File: src/rtl/dmem_access_unit.sv
// Load/store access unit: decodes byte lanes from address and size, runs the
// data-memory bus handshake and traps misaligned accesses without touching the bus.
module dmem_access_unit (
    input  logic        CLK,
    input  logic        nRST,
    input  logic        ren,
    input  logic        wen,
    input  logic [2:0]  load_type,
    input  logic [31:0] addr,
    input  logic [31:0] wdata,
    input  logic        flush,
    output logic        done,
    output logic        misaligned,
    output logic [31:0] dmem_out,
    output logic [3:0]  byte_en,
    output logic        bus_ren,
    output logic        bus_wen,
    output logic [31:0] bus_addr,
    output logic [31:0] bus_wdata,
    output logic [3:0]  bus_byte_en,
    input  logic        bus_busy,
    input  logic [31:0] bus_rdata
);

    typedef enum logic [1:0] {
        ST_IDLE   = 2'd0,
        ST_ACCESS = 2'd1,
        ST_DONE   = 2'd2,
        ST_ERR    = 2'd3
    } state_t;

    // Returns {misaligned, lane_mask}; size 2'b11 has no legal lane pattern.
    function automatic logic [4:0] lane_decode(input logic [1:0] size, input logic [1:0] offset);
        logic [4:0] res;
        case (size)
            2'b00: res = {1'b0, 4'b0001 << offset};
            2'b01: begin
                case (offset)
                    2'b00:   res = 5'b0_0011;
                    2'b10:   res = 5'b0_1100;
                    default: res = 5'b1_0000;
                endcase
            end
            2'b10: res = (offset == 2'b00) ? 5'b0_1111 : 5'b1_0000;
            default: res = 5'b1_0000;
        endcase
        return res;
    endfunction

    function automatic logic [31:0] replicate(input logic [1:0] size, input logic [31:0] data);
        logic [31:0] res;
        case (size)
            2'b00:   res = {4{data[7:0]}};
            2'b01:   res = {2{data[15:0]}};
            default: res = data;
        endcase
        return res;
    endfunction

    state_t      r_state;
    logic        r_squash;
    logic        r_done;
    logic        r_misaligned;
    logic [31:0] r_dmem_out;
    logic [3:0]  r_byte_en;
    logic        r_bus_ren;
    logic        r_bus_wen;
    logic [31:0] r_bus_addr;
    logic [31:0] r_bus_wdata;
    logic [3:0]  r_bus_byte_en;

    logic [4:0]  w_lane;
    logic        w_misaligned;
    logic [3:0]  w_mask;
    logic [31:0] w_wdata_rep;
    logic        w_req;
    logic        w_unused_sign;

    // Lane decode, store replication and request qualification.
    always_comb begin
        w_lane        = lane_decode(load_type[1:0], addr[1:0]);
        w_misaligned  = w_lane[4];
        w_mask        = w_lane[3:0];
        w_wdata_rep   = replicate(load_type[1:0], wdata);
        w_req         = (ren | wen) & ~flush;
        w_unused_sign = load_type[2];
    end

    // Access sequencer; bus side and completion outputs are all registered here.
    always_ff @(posedge CLK) begin
        if (!nRST) begin
            r_state       <= ST_IDLE;
            r_squash      <= 1'b0;
            r_done        <= 1'b0;
            r_misaligned  <= 1'b0;
            r_dmem_out    <= 32'h0000_0000;
            r_byte_en     <= 4'b0000;
            r_bus_ren     <= 1'b0;
            r_bus_wen     <= 1'b0;
            r_bus_addr    <= 32'h0000_0000;
            r_bus_wdata   <= 32'h0000_0000;
            r_bus_byte_en <= 4'b0000;
        end else begin
            r_done       <= 1'b0;
            r_misaligned <= 1'b0;
            case (r_state)
                ST_IDLE: begin
                    if (w_req) begin
                        if (w_misaligned) begin
                            r_state      <= ST_ERR;
                            r_done       <= 1'b1;
                            r_misaligned <= 1'b1;
                            r_byte_en    <= 4'b0000;
                        end else begin
                            // A store wins when both strobes are requested.
                            r_state       <= ST_ACCESS;
                            r_bus_ren     <= ren & ~wen;
                            r_bus_wen     <= wen;
                            r_bus_addr    <= {addr[31:2], 2'b00};
                            r_bus_wdata   <= w_wdata_rep;
                            r_bus_byte_en <= w_mask;
                        end
                    end
                end
                ST_ACCESS: begin
                    if (flush) begin
                        r_squash <= 1'b1;
                    end
                    if (!bus_busy) begin
                        r_state       <= ST_DONE;
                        r_bus_ren     <= 1'b0;
                        r_bus_wen     <= 1'b0;
                        r_bus_byte_en <= 4'b0000;
                        r_byte_en     <= r_bus_byte_en;
                        r_done        <= ~(r_squash | flush);
                        if (r_bus_ren) begin
                            r_dmem_out <= bus_rdata;
                        end
                    end
                end
                ST_DONE: begin
                    r_state  <= ST_IDLE;
                    r_squash <= 1'b0;
                end
                ST_ERR: begin
                    r_state <= ST_IDLE;
                end
                default: begin
                    r_state <= ST_IDLE;
                end
            endcase
        end
    end

    // A flush arriving in the completion cycle still cancels the pulse.
    assign done        = r_done & ~flush;
    assign misaligned  = r_misaligned & ~flush;
    assign dmem_out    = r_dmem_out;
    assign byte_en     = r_byte_en;
    assign bus_ren     = r_bus_ren;
    assign bus_wen     = r_bus_wen;
    assign bus_addr    = r_bus_addr;
    assign bus_wdata   = r_bus_wdata;
    assign bus_byte_en = r_bus_byte_en;

endmodule
File: config.mk
export PLATFORM = asap7
export DESIGN_NAME = dmem_access_unit
export DESIGN_NICKNAME = d
export VERILOG_FILES = /design/src/rtl/dmem_access_unit.sv
export SDC_FILE = /design/constraint.sdc
export NUM_CORES = 1
export LEC_CHECK = 0
export ABC_AREA = 1
export BUFFER_PORTS_ARGS = -buffer_cell BUFx2_ASAP7_75t_R
export CAP_MARGIN = 20
export CORE_MARGIN = 1
export CORE_UTILIZATION = 25
export CORNER = TC
export DETAILED_ROUTE_END_ITERATION = 10
export GPL_TIMING_DRIVEN = 0
export PLACE_DENSITY_LB_ADDON = 0.12
export SYNTH_ARGS = -nofsm -noshare
export SYNTH_HDL_FRONTEND = slang
export SYNTH_SLANG_ARGS = --single-unit
File: constraint.sdc
# times in ps, capacitances in fF
create_clock -name CLK -period 449 [get_ports CLK]
set_clock_uncertainty 5 [all_clocks]
set_input_delay 22.45 -clock CLK [delete_from_list [all_inputs] [get_ports CLK]]
set_output_delay 22.45 -clock CLK [all_outputs]
set_load 1 [all_outputs]
==> results.cfg, run 1 <==
[sta]
post-route-period-util_pct = 69.4
worst_slew_pin_slew_ps = 81.9
clock.fmax_mhz = 3210
hold_viol = 0
setup_viol = 0
rsz0062_at_grt = false
fin_tns_setup_ps = 0
maxSlewViolCount = 0
finalWorstPathRequiredPeriod_ps = 312
slew_headroom_pct = 74.4

[cells_and_area]
nets = 1175
diodes = 0
drive_gt1_share_pct = 49.1
syn2layout_area_growth_pct = 50.2
final_core_util_pct = 38.3
fill_cells = 1616

[route]
wl_per_cell_um = 1.77
first_iter_violations = 58
routed_wirelength_um = 2140
remaining_drc_errors = 0
ant_nets = 0
route.detailed.vias_per_inst = 5.51
firstDrtPassIters = 3
via_count = 6634

[power]
p_comb_share_pct = 25.2
p_seq_share_pct = 47.3
peakVddDrop_v = 0.00153
power.leakage_nw = 102
clock_power_share_pct = 27.5
swShare_pct = 29.9
p_sw_mw = 0.201
intPower_mw = 0.471
powerDensity_nw_per_um2 = 5800

[clock_tree]
cts_resized = 0
cts.clk_slew.worst_paths_ps = 34
cts.sinks = 109
htree_levels = 3
cts-root-buf = BUFx4
numCtsBuffers = 9
cts_tree = done
cts_buffer_depth = 2
insertion_delay_ps = 69

[worst_setup_path]
r2r-start = r_state[0]
startpoint = r_state[0]
crit_path_frequent_cell = INVx1
cp_num_buf_inv = 4
cp_max_fo = 10
worstSetupPathType = register to register
worstSetupEndpointType = register
slowest_delay_ps = 72
path_cells = INVx1 -> NAND3x1 -> INVx1 -> NAND2x2 -> BUFx6f -> OAI21x1 -> BUFx2 -> AOI21x1
path_delay_family = buffers and inverters
cp_slowest_cell = DFFHQNx1
cp.required_ps = 499
cp.arrival_ps = 362
critPathLaunchType = register

[logic_synthesis]
synth_area_leader_cell = DFFHQNx1
yosysSeqAreaShare_pct = 41.2
synth_common_cells = INVx1, DFFHQNx1, OAI21x1
synth_top_flop_cell = DFFHQNx1
synth_area_leaders = DFFHQNx1, OAI21x1, AOI21x1, INVx1, NOR2x1
netlist_area_sq_um = 77.1
avgSynthCellArea_sq_um = 0.127
yosysTopAreaCellShare_pct = 41.2
synthCells = 607
synth-seq-cells = 109
synth_cell_types = 27
yosys_warnings = 1
synthArstFlopShare_pct = 0
synth_most_common_cell = INVx1

[floorplanning]
die_w_um = 19.6
initial_core_util_pct = 25.5
fp.coreArea_sq_um = 302
io_pins = 213
rows = 64
die_area_sq_um = 383
die_h_um = 19.6

[placed_design]
port_buffers = 205
dp_hpwl_um = 1630
place.gp.congestion = 0.532

[hold_path]
hp-class = input port to register
min_from = flush

[grt]
grt_pass1_vias = 6374
grt_max_degree = 19
track_usage_pct = 6.82
overflow = 0
grt_pass1_wl_um = 3290

[flow_run]
maxCapViolCount = 0

[outcome]
status = finished clean
[layout make-up]
cell class | count | area, sq um | share of cell area, %
multi-input combinational | 327 | 35.7 | 30.8
timing repair buffer | 451 | 32.9 | 28.4
sequential | 109 | 31.8 | 27.4
inverter | 130 | 5.72 | 4.93
buffer | 40 | 3.88 | 3.35
tap | 128 | 3.73 | 3.22
clock buffer | 12 | 1.68 | 1.45
clock inverter | 4 | 0.423 | 0.365
tie | 2 | 0.0875 | 0.0755
[cell families after synthesis]
kind of cell	Yosys count	share of synthesized area, %
AO/OA/AOI/OAI	230	34.6
buffers and inverters	170	12.4
flip-flops	109	41.2
AND/OR/NAND/NOR	97	11.7
other	1	0.0567
[power groups by stage]
stage / Combinational (mW) / Clock (mW) / Sequential [mW]
2_1_floorplan: 0.0876 / 0 / 0.330
3_3_place_gp: 0.134 / 0 / 0.331
3_5_place_dp: 0.134 / 0 / 0.331
4_1_cts: 0.163 / 0.189 / 0.318
5_1_grt: 0.180 / 0.197 / 0.319
6_report: 0.170 / 0.184 / 0.318
[layout by cell type, fill, tap and decap left out, drive strengths merged]
cell and count:
AND2 12, AND3 8, AO21 17, AO22 4
AO221 1, AOI21 89, AOI22 8, BUF 503
DFFHQN 109, INV 134, NAND2 20, NAND3 2
NOR2 53, NOR3 1, OA21 2, OAI21 106
OAI22 3, OR2 1, TIELO 2
[registers in the layout, indices dropped and copies added, names as in the netlist, 2 cells and up]
signal / count
bus_addr: 30
bus_byte_en: 4
bus_wdata: 32
byte_en: 4
dmem_out: 32
r_state: 2
[metrics by stage]
step / cells / total power, mW / cell area, sq um / setup slack, ps / hold WS (ps)
2_1_floorplan: 608 / 0.417 / 77.2 / 185 / 23.7
3_3_place_gp: 941 / 0.465 / 95.8 / 150 / 42.9
3_5_place_dp: 941 / 0.465 / 95.8 / 152 / 42.6
4_1_cts: 1149 / 0.670 / 112 / 132 / -32.0
5_1_grt: 1203 / 0.696 / 116 / 113 / 0.342
6_report: 1203 / 0.672 / 116 / 137 / 1.25
[repair_timing]
action | 4_1_cts | 5_1_grt
hold buffers | 192 | 54
hold endpoints to repair | 100 | 37
setup buffers | 0 | 0
setup endpoints to repair | 0 | 0
[worst register-to-register path: cells and delay by family (launching register included)]
| kind | cells | stage delay, ps |
|---|---|---|
| AOI/OAI and AO/OA | 2 | 24 |
| buffers and inverters | 4 | 124 |
| DFF | 1 | 72 |
| and+or+nand+nor | 2 | 73 |
[worst paths after layout]
check                                     to  slack [ps]  cells past startpoint
worst max-delay path             dmem_out[3]         137                      8
worst min-delay path                r_squash           1                      4
worst max register to register   dmem_out[3]         137                      8
worst min register to register  bus_addr[24]          46                      1
[metal layers]
metal / global-route usage [%] / wire length, um
M7: 0 / 0
M6: 0 / 0
M5: 2.29 / 102
M4: 3.18 / 178
M3: 12.4 / 942
M2: 15.7 / 911
Note: power is estimated with default switching activity, not from simulation.
==> run 2: changes to the inputs <==
==> constraint.sdc (replaced) <==
# times in ps, capacitances in fF
create_clock -name CLK -period 270 [get_ports CLK]
set_clock_uncertainty 5 [all_clocks]
set_input_delay 13.5 -clock CLK [delete_from_list [all_inputs] [get_ports CLK]]
set_output_delay 13.5 -clock CLK [all_outputs]
set_load 1 [all_outputs]
==> run 2 against run 1 <==
Maximum frequency up 22%. Core utilization increased by 1.3 points. Critical path depth rose by 1. Combinational power up 75%.
==> results.cfg, run 2 (synthesized netlist as in run 1, its figures left out) <==
[worst_setup_path]
r2r-start = r_state[1]
worstSetupEndpointType = register
path_cells = BUFx6f -> BUFx6f -> INVx1 -> NOR2x1 -> INVx1 -> AND3x1 -> BUFx2 -> NAND2x1 -> AOI21x1
cp_slowest_cell = DFFHQNx1
r2r_cells = 9
path_delay_family = buffers and inverters
cp_num_buf_inv = 5
worstSetupPathType = register to register
cp.required_ps = 323
r2r_end = bus_ren
slowest_delay_ps = 58
critPathLaunchType = register
startpoint = r_state[1]
rrSetupSlack_ps = 15
cp.arrival_ps = 309
cp_max_fo = 5

[clock_tree]
insertion_delay_ps = 69
cts-root-buf = BUFx4
cts.clk_slew.worst_paths_ps = 35
htree_levels = 3
cts_tree = done
cts.sinks = 109
cts_buffer_depth = 2
numCtsBuffers = 9

[sta]
clock.fmax_mhz = 3920
finalWorstPathRequiredPeriod_ps = 255
hold_ws_ps = 2.10
worst_slew_pin_slew_ps = 81.7
maxSlewViolCount = 0
setup_ws_ps = 14.8
post-route-period-util_pct = 94.5
rsz0062_at_grt = false
hold_viol = 0
slew_headroom_pct = 74.5
setup_viol = 0

[cells_and_area]
diodes = 0
fill_cells = 1578
drive_gt1_share_pct = 51.5
nets = 1219
syn2layout_area_growth_pct = 55.2
layout_common_cells = BUFx2, INVx1, DFFHQNx1
final_common_cell = BUFx2
final_cell_count_no_fill = 1247

[placed_design]
place.gp.congestion = 0.532
dp_hpwl_um = 1630
place_inst = 941
place_ws_ps = -26.8
port_buffers = 205

[hold_path]
min_delay_path_depth = 6
hp-class = input port to register
min_from = load_type[0]
min_to = bus_byte_en[0]

[power]
powerDensity_nw_per_um2 = 9470
power.leakage_nw = 107
peakVddDrop_v = 0.00254

[route]
firstDrtPassIters = 4
route.detailed.vias_per_inst = 5.50
via_count = 6858
routed_wirelength_um = 2210
ant_nets = 0
wl_per_cell_um = 1.78
first_iter_violations = 52
remaining_drc_errors = 0

[outcome]
status = finished clean

[floorplanning]
io_pins = 213
die_area_sq_um = 383
initial_core_util_pct = 25.5
rows = 64
die_w_um = 19.6
fp.coreArea_sq_um = 302
die_h_um = 19.6

[grt]
grt_pass1_vias = 6458
overflow = 0
track_usage_pct = 6.88
grt_max_degree = 19
grt_pass1_wl_um = 3330

[flow_run]
maxCapViolCount = 0
## run 2: worst register-to-register path: cells and delay by family, from the launching register on
kind	cells	stage delay, ps
flops	1	58
buf+inv	5	100
simple gates	3	67
compound gates	1	15
## run 2: layout make-up
type / count / area [sq um] / area share, %
clock buffer: 12 / 1.68 / 1.40
tap: 128 / 3.73 / 3.12
buffer: 40 / 4.05 / 3.39
inverter: 130 / 5.79 / 4.83
multi-input combinational: 327 / 35.9 / 30.0
timing repair buffer: 495 / 36.3 / 30.3
clock inverter: 4 / 0.423 / 0.353
tie: 2 / 0.0875 / 0.0731
sequential: 109 / 31.8 / 26.5
## run 2: routing by layer
metal	vias up	wire length [um]	global-route usage, %
M1	2922	-	-
M2	3512	932	16.0
M3	321	1010	12.8
M4	103	173	2.84
M5	0	103	2.20
M6	0	0	0
M7	-	0	0
## run 2: stage by stage
stage               total power, mW  instance area [sq um]  setup TNS [ps]  util, %
floorplan                     0.694                   77.2               0        -
global placement              0.773                   95.8            -964     31.7
detailed placement            0.773                   95.8            -840     31.7
CTS                            1.12                    113               0     37.3
global route                   1.17                    120               0     39.6
finish                         1.13                    120               0     39.6
## run 2: power breakdown
part	internal, mW	switching [mW]
Clock	0.130	0.177
Sequential	0.512	0.0164
Combinational	0.152	0.146
Total	0.794	0.339
## run 2: how the worst max path moves through the flow
stage,endpoint,depth (start not counted),slack (ps)
final,bus_ren,9,15
after global routing,bus_wdata[18],8,0.5
after CTS,bus_wdata[15],9,5
after detailed placement,dmem_out[17],7,-27
after global placement,dmem_out[17],7,-29
after floorplan,dmem_out[15],7,6
## run 2: repair_timing
| item | CTS | global route |
|---|---|---|
| hold buffers | 193 | 87 |
| hold endpoints to repair | 108 | 94 |
| endpoints found under the setup margin | 66 | 48 |
| setup buffers | 4 | 5 |
| resized for setup | 4 | 5 |
| gates cloned | 1 | 0 |
| pin swaps | 2 | 4 |
==> run 3: changes to the inputs <==
--- a/config.mk
+++ b/config.mk
@@ -9,8 +9,9 @@
 export BUFFER_PORTS_ARGS = -buffer_cell BUFx2_ASAP7_75t_R
 export CAP_MARGIN = 20
 export CORE_MARGIN = 1
-export CORE_UTILIZATION = 25
+export CORE_UTILIZATION = 47
 export CORNER = TC
+export CTS_CLUSTER_DIAMETER = 50
 export DETAILED_ROUTE_END_ITERATION = 10
 export GPL_TIMING_DRIVEN = 0
 export PLACE_DENSITY_LB_ADDON = 0.12
==> run 3 against run 2 <==
Routed wire length fell by 4.2%. Global-route usage grew 3.8 points. Sequential power barely moved. First-iteration DRC count increased by 73%. Maximum frequency decreased by 2.8%. Die area decreased by 43%. Critical endpoint is now bus_wdata[9]. Highest routed layer unchanged.
==> results.cfg, run 3 (synthesized netlist as in run 1, its figures left out) <==
[worst_setup_path]
slowest_delay_ps = 73
r2r-start = r_state[0]
path_depth = 8
path_cells = AND2x4 -> INVx3 -> NOR2x2 -> NAND2x2 -> BUFx6f -> BUFx12f -> OAI21x1 -> AOI21x1
path_delay_family = simple AND/OR/NAND/NOR gates
critPathLaunchType = register
r2r_cells = 8
worstSetupPathType = register to register
cp.required_ps = 319
worstSetupEndpointType = register
r2r_end = bus_wdata[9]
rrSetupSlack_ps = 7
cp_num_buf_inv = 3
cp_max_fo = 10
cp_slowest_cell = DFFHQNx1
cp.arrival_ps = 311

[sta]
setup_viol = 0
slew_headroom_pct = 74.0
hold_viol = 0
finalWorstPathRequiredPeriod_ps = 263
worst_slew_pin_slew_ps = 83.2
maxSlewViolCount = 0
post-route-period-util_pct = 97.3
clock.fmax_mhz = 3810
hold_ws_ps = 0.363

[hold_path]
hp-class = input port to register
min_from = wdata[15]
min_delay_path_depth = 6
min_to = bus_wdata[15]

[placed_design]
port_buffers = 205
place.gp.congestion = 0.588
dp_hpwl_um = 1390

[grt]
grt_pass1_wl_um = 3020
overflow = 0
grt_pass1_vias = 6688
track_usage_pct = 10.7
grt_max_degree = 19

[clock_tree]
numCtsBuffers = 9
insertion_delay_ps = 67
cts.clk_slew.worst_paths_ps = 33
htree_levels = 3
cts_buffer_depth = 2
cts_tree = done
cts-root-buf = BUFx4
cts.sinks = 109

[power]
powerDensity_nw_per_um2 = 9530
peakVddDrop_v = 0.00479
power.leakage_nw = 106
total_power_mw = 1.13

[route]
route.detailed.vias_per_inst = 5.98
ant_nets = 0
routed_wirelength_um = 2120
firstDrtPassIters = 3
via_count = 7233
first_iter_violations = 90
wl_per_cell_um = 1.75
remaining_drc_errors = 0

[floorplanning]
die_area_sq_um = 219
die_w_um = 14.8
io_pins = 213
initial_core_util_pct = 47.7
fp.coreArea_sq_um = 162
die_h_um = 14.8
rows = 47

[cells_and_area]
drive_gt1_share_pct = 51.2
layout.area.seq_sq_um = 31.8
fill_cells = 753
diodes = 0
syn2layout_area_growth_pct = 54.0
nets = 1215
multi_input_area_sq_um = 36.0
final_common_cell = BUFx2
layout_common_cells = BUFx2, INVx1, DFFHQNx1

[flow_run]
maxCapViolCount = 0

[outcome]
status = finished clean
[run 3: worst max path at each step]
stage,end,slack [ps],from
floorplan,dmem_out[15],6,r_state[0]
global placement,dmem_out[15],-14,r_state[0]
detailed placement,dmem_out[30],-18,r_state[0]
CTS,dmem_out[30],0.6,r_state[0]
global route,bus_wdata[8],-2,r_state[0]
finish,bus_wdata[9],7,r_state[0]
[run 3: per-stage QoR]
step,util [%],setup TNS (ps),area (sq um),setup slack [ps],std cells
finish,73.5,0,119,7.40,1209
global route,73.5,-5.66,119,-1.82,1209
detailed placement,58.7,-529,94.9,-17.6,907
global placement,58.7,-430,94.9,-13.7,907
CTS,68.8,0,111,0.609,1111
floorplan,-,0,77.2,5.86,608
[run 3: worst register-to-register path, stage by stage (launching register included)]
cell      delay [ps]
DFFHQNx1          73
AND2x4            33
INVx3             11
NOR2x2            15
NAND2x2           29
BUFx6f            30
BUFx12f           25
OAI21x1           13
AOI21x1           16
[run 3: final cells by class]
cell class | count | share of cell area [%]
multi-input combinational | 328 | 30.3
timing repair buffer | 490 | 30.2
sequential | 109 | 26.8
inverter | 130 | 4.85
buffer | 40 | 3.41
tap | 94 | 2.31
clock buffer | 13 | 1.51
clock inverter | 3 | 0.650
tie | 2 | 0.0736
[run 3: routing by layer]
metal | vias up | track usage, % | routed length (um)
M7 | - | 0 | 0
M6 | 0 | 0 | 0
M5 | 0 | 4.28 | 124
M4 | 124 | 2.85 | 202
M3 | 435 | 22.9 | 1090
M2 | 3759 | 21.9 | 708
M1 | 2915 | - | -
[run 3: report_power, final]
| part | internal, mW | switching (mW) |
|---|---|---|
| registers | 0.512 | 0.0168 |
| logic | 0.151 | 0.147 |
| clock network | 0.135 | 0.169 |
| total | 0.799 | 0.333 |
[run 3: repair_timing]
| action | in CTS | in global routing |
|---|---|---|
| hold buffers | 186 | 92 |
| setup buffers | 1 | 6 |
| gates resized for setup | 2 | 5 |
| setup endpoints to repair | 42 | 45 |
| hold endpoints to repair | 108 | 97 |
| cloned | 1 | 0 |
| pin swaps | 2 | 2 |
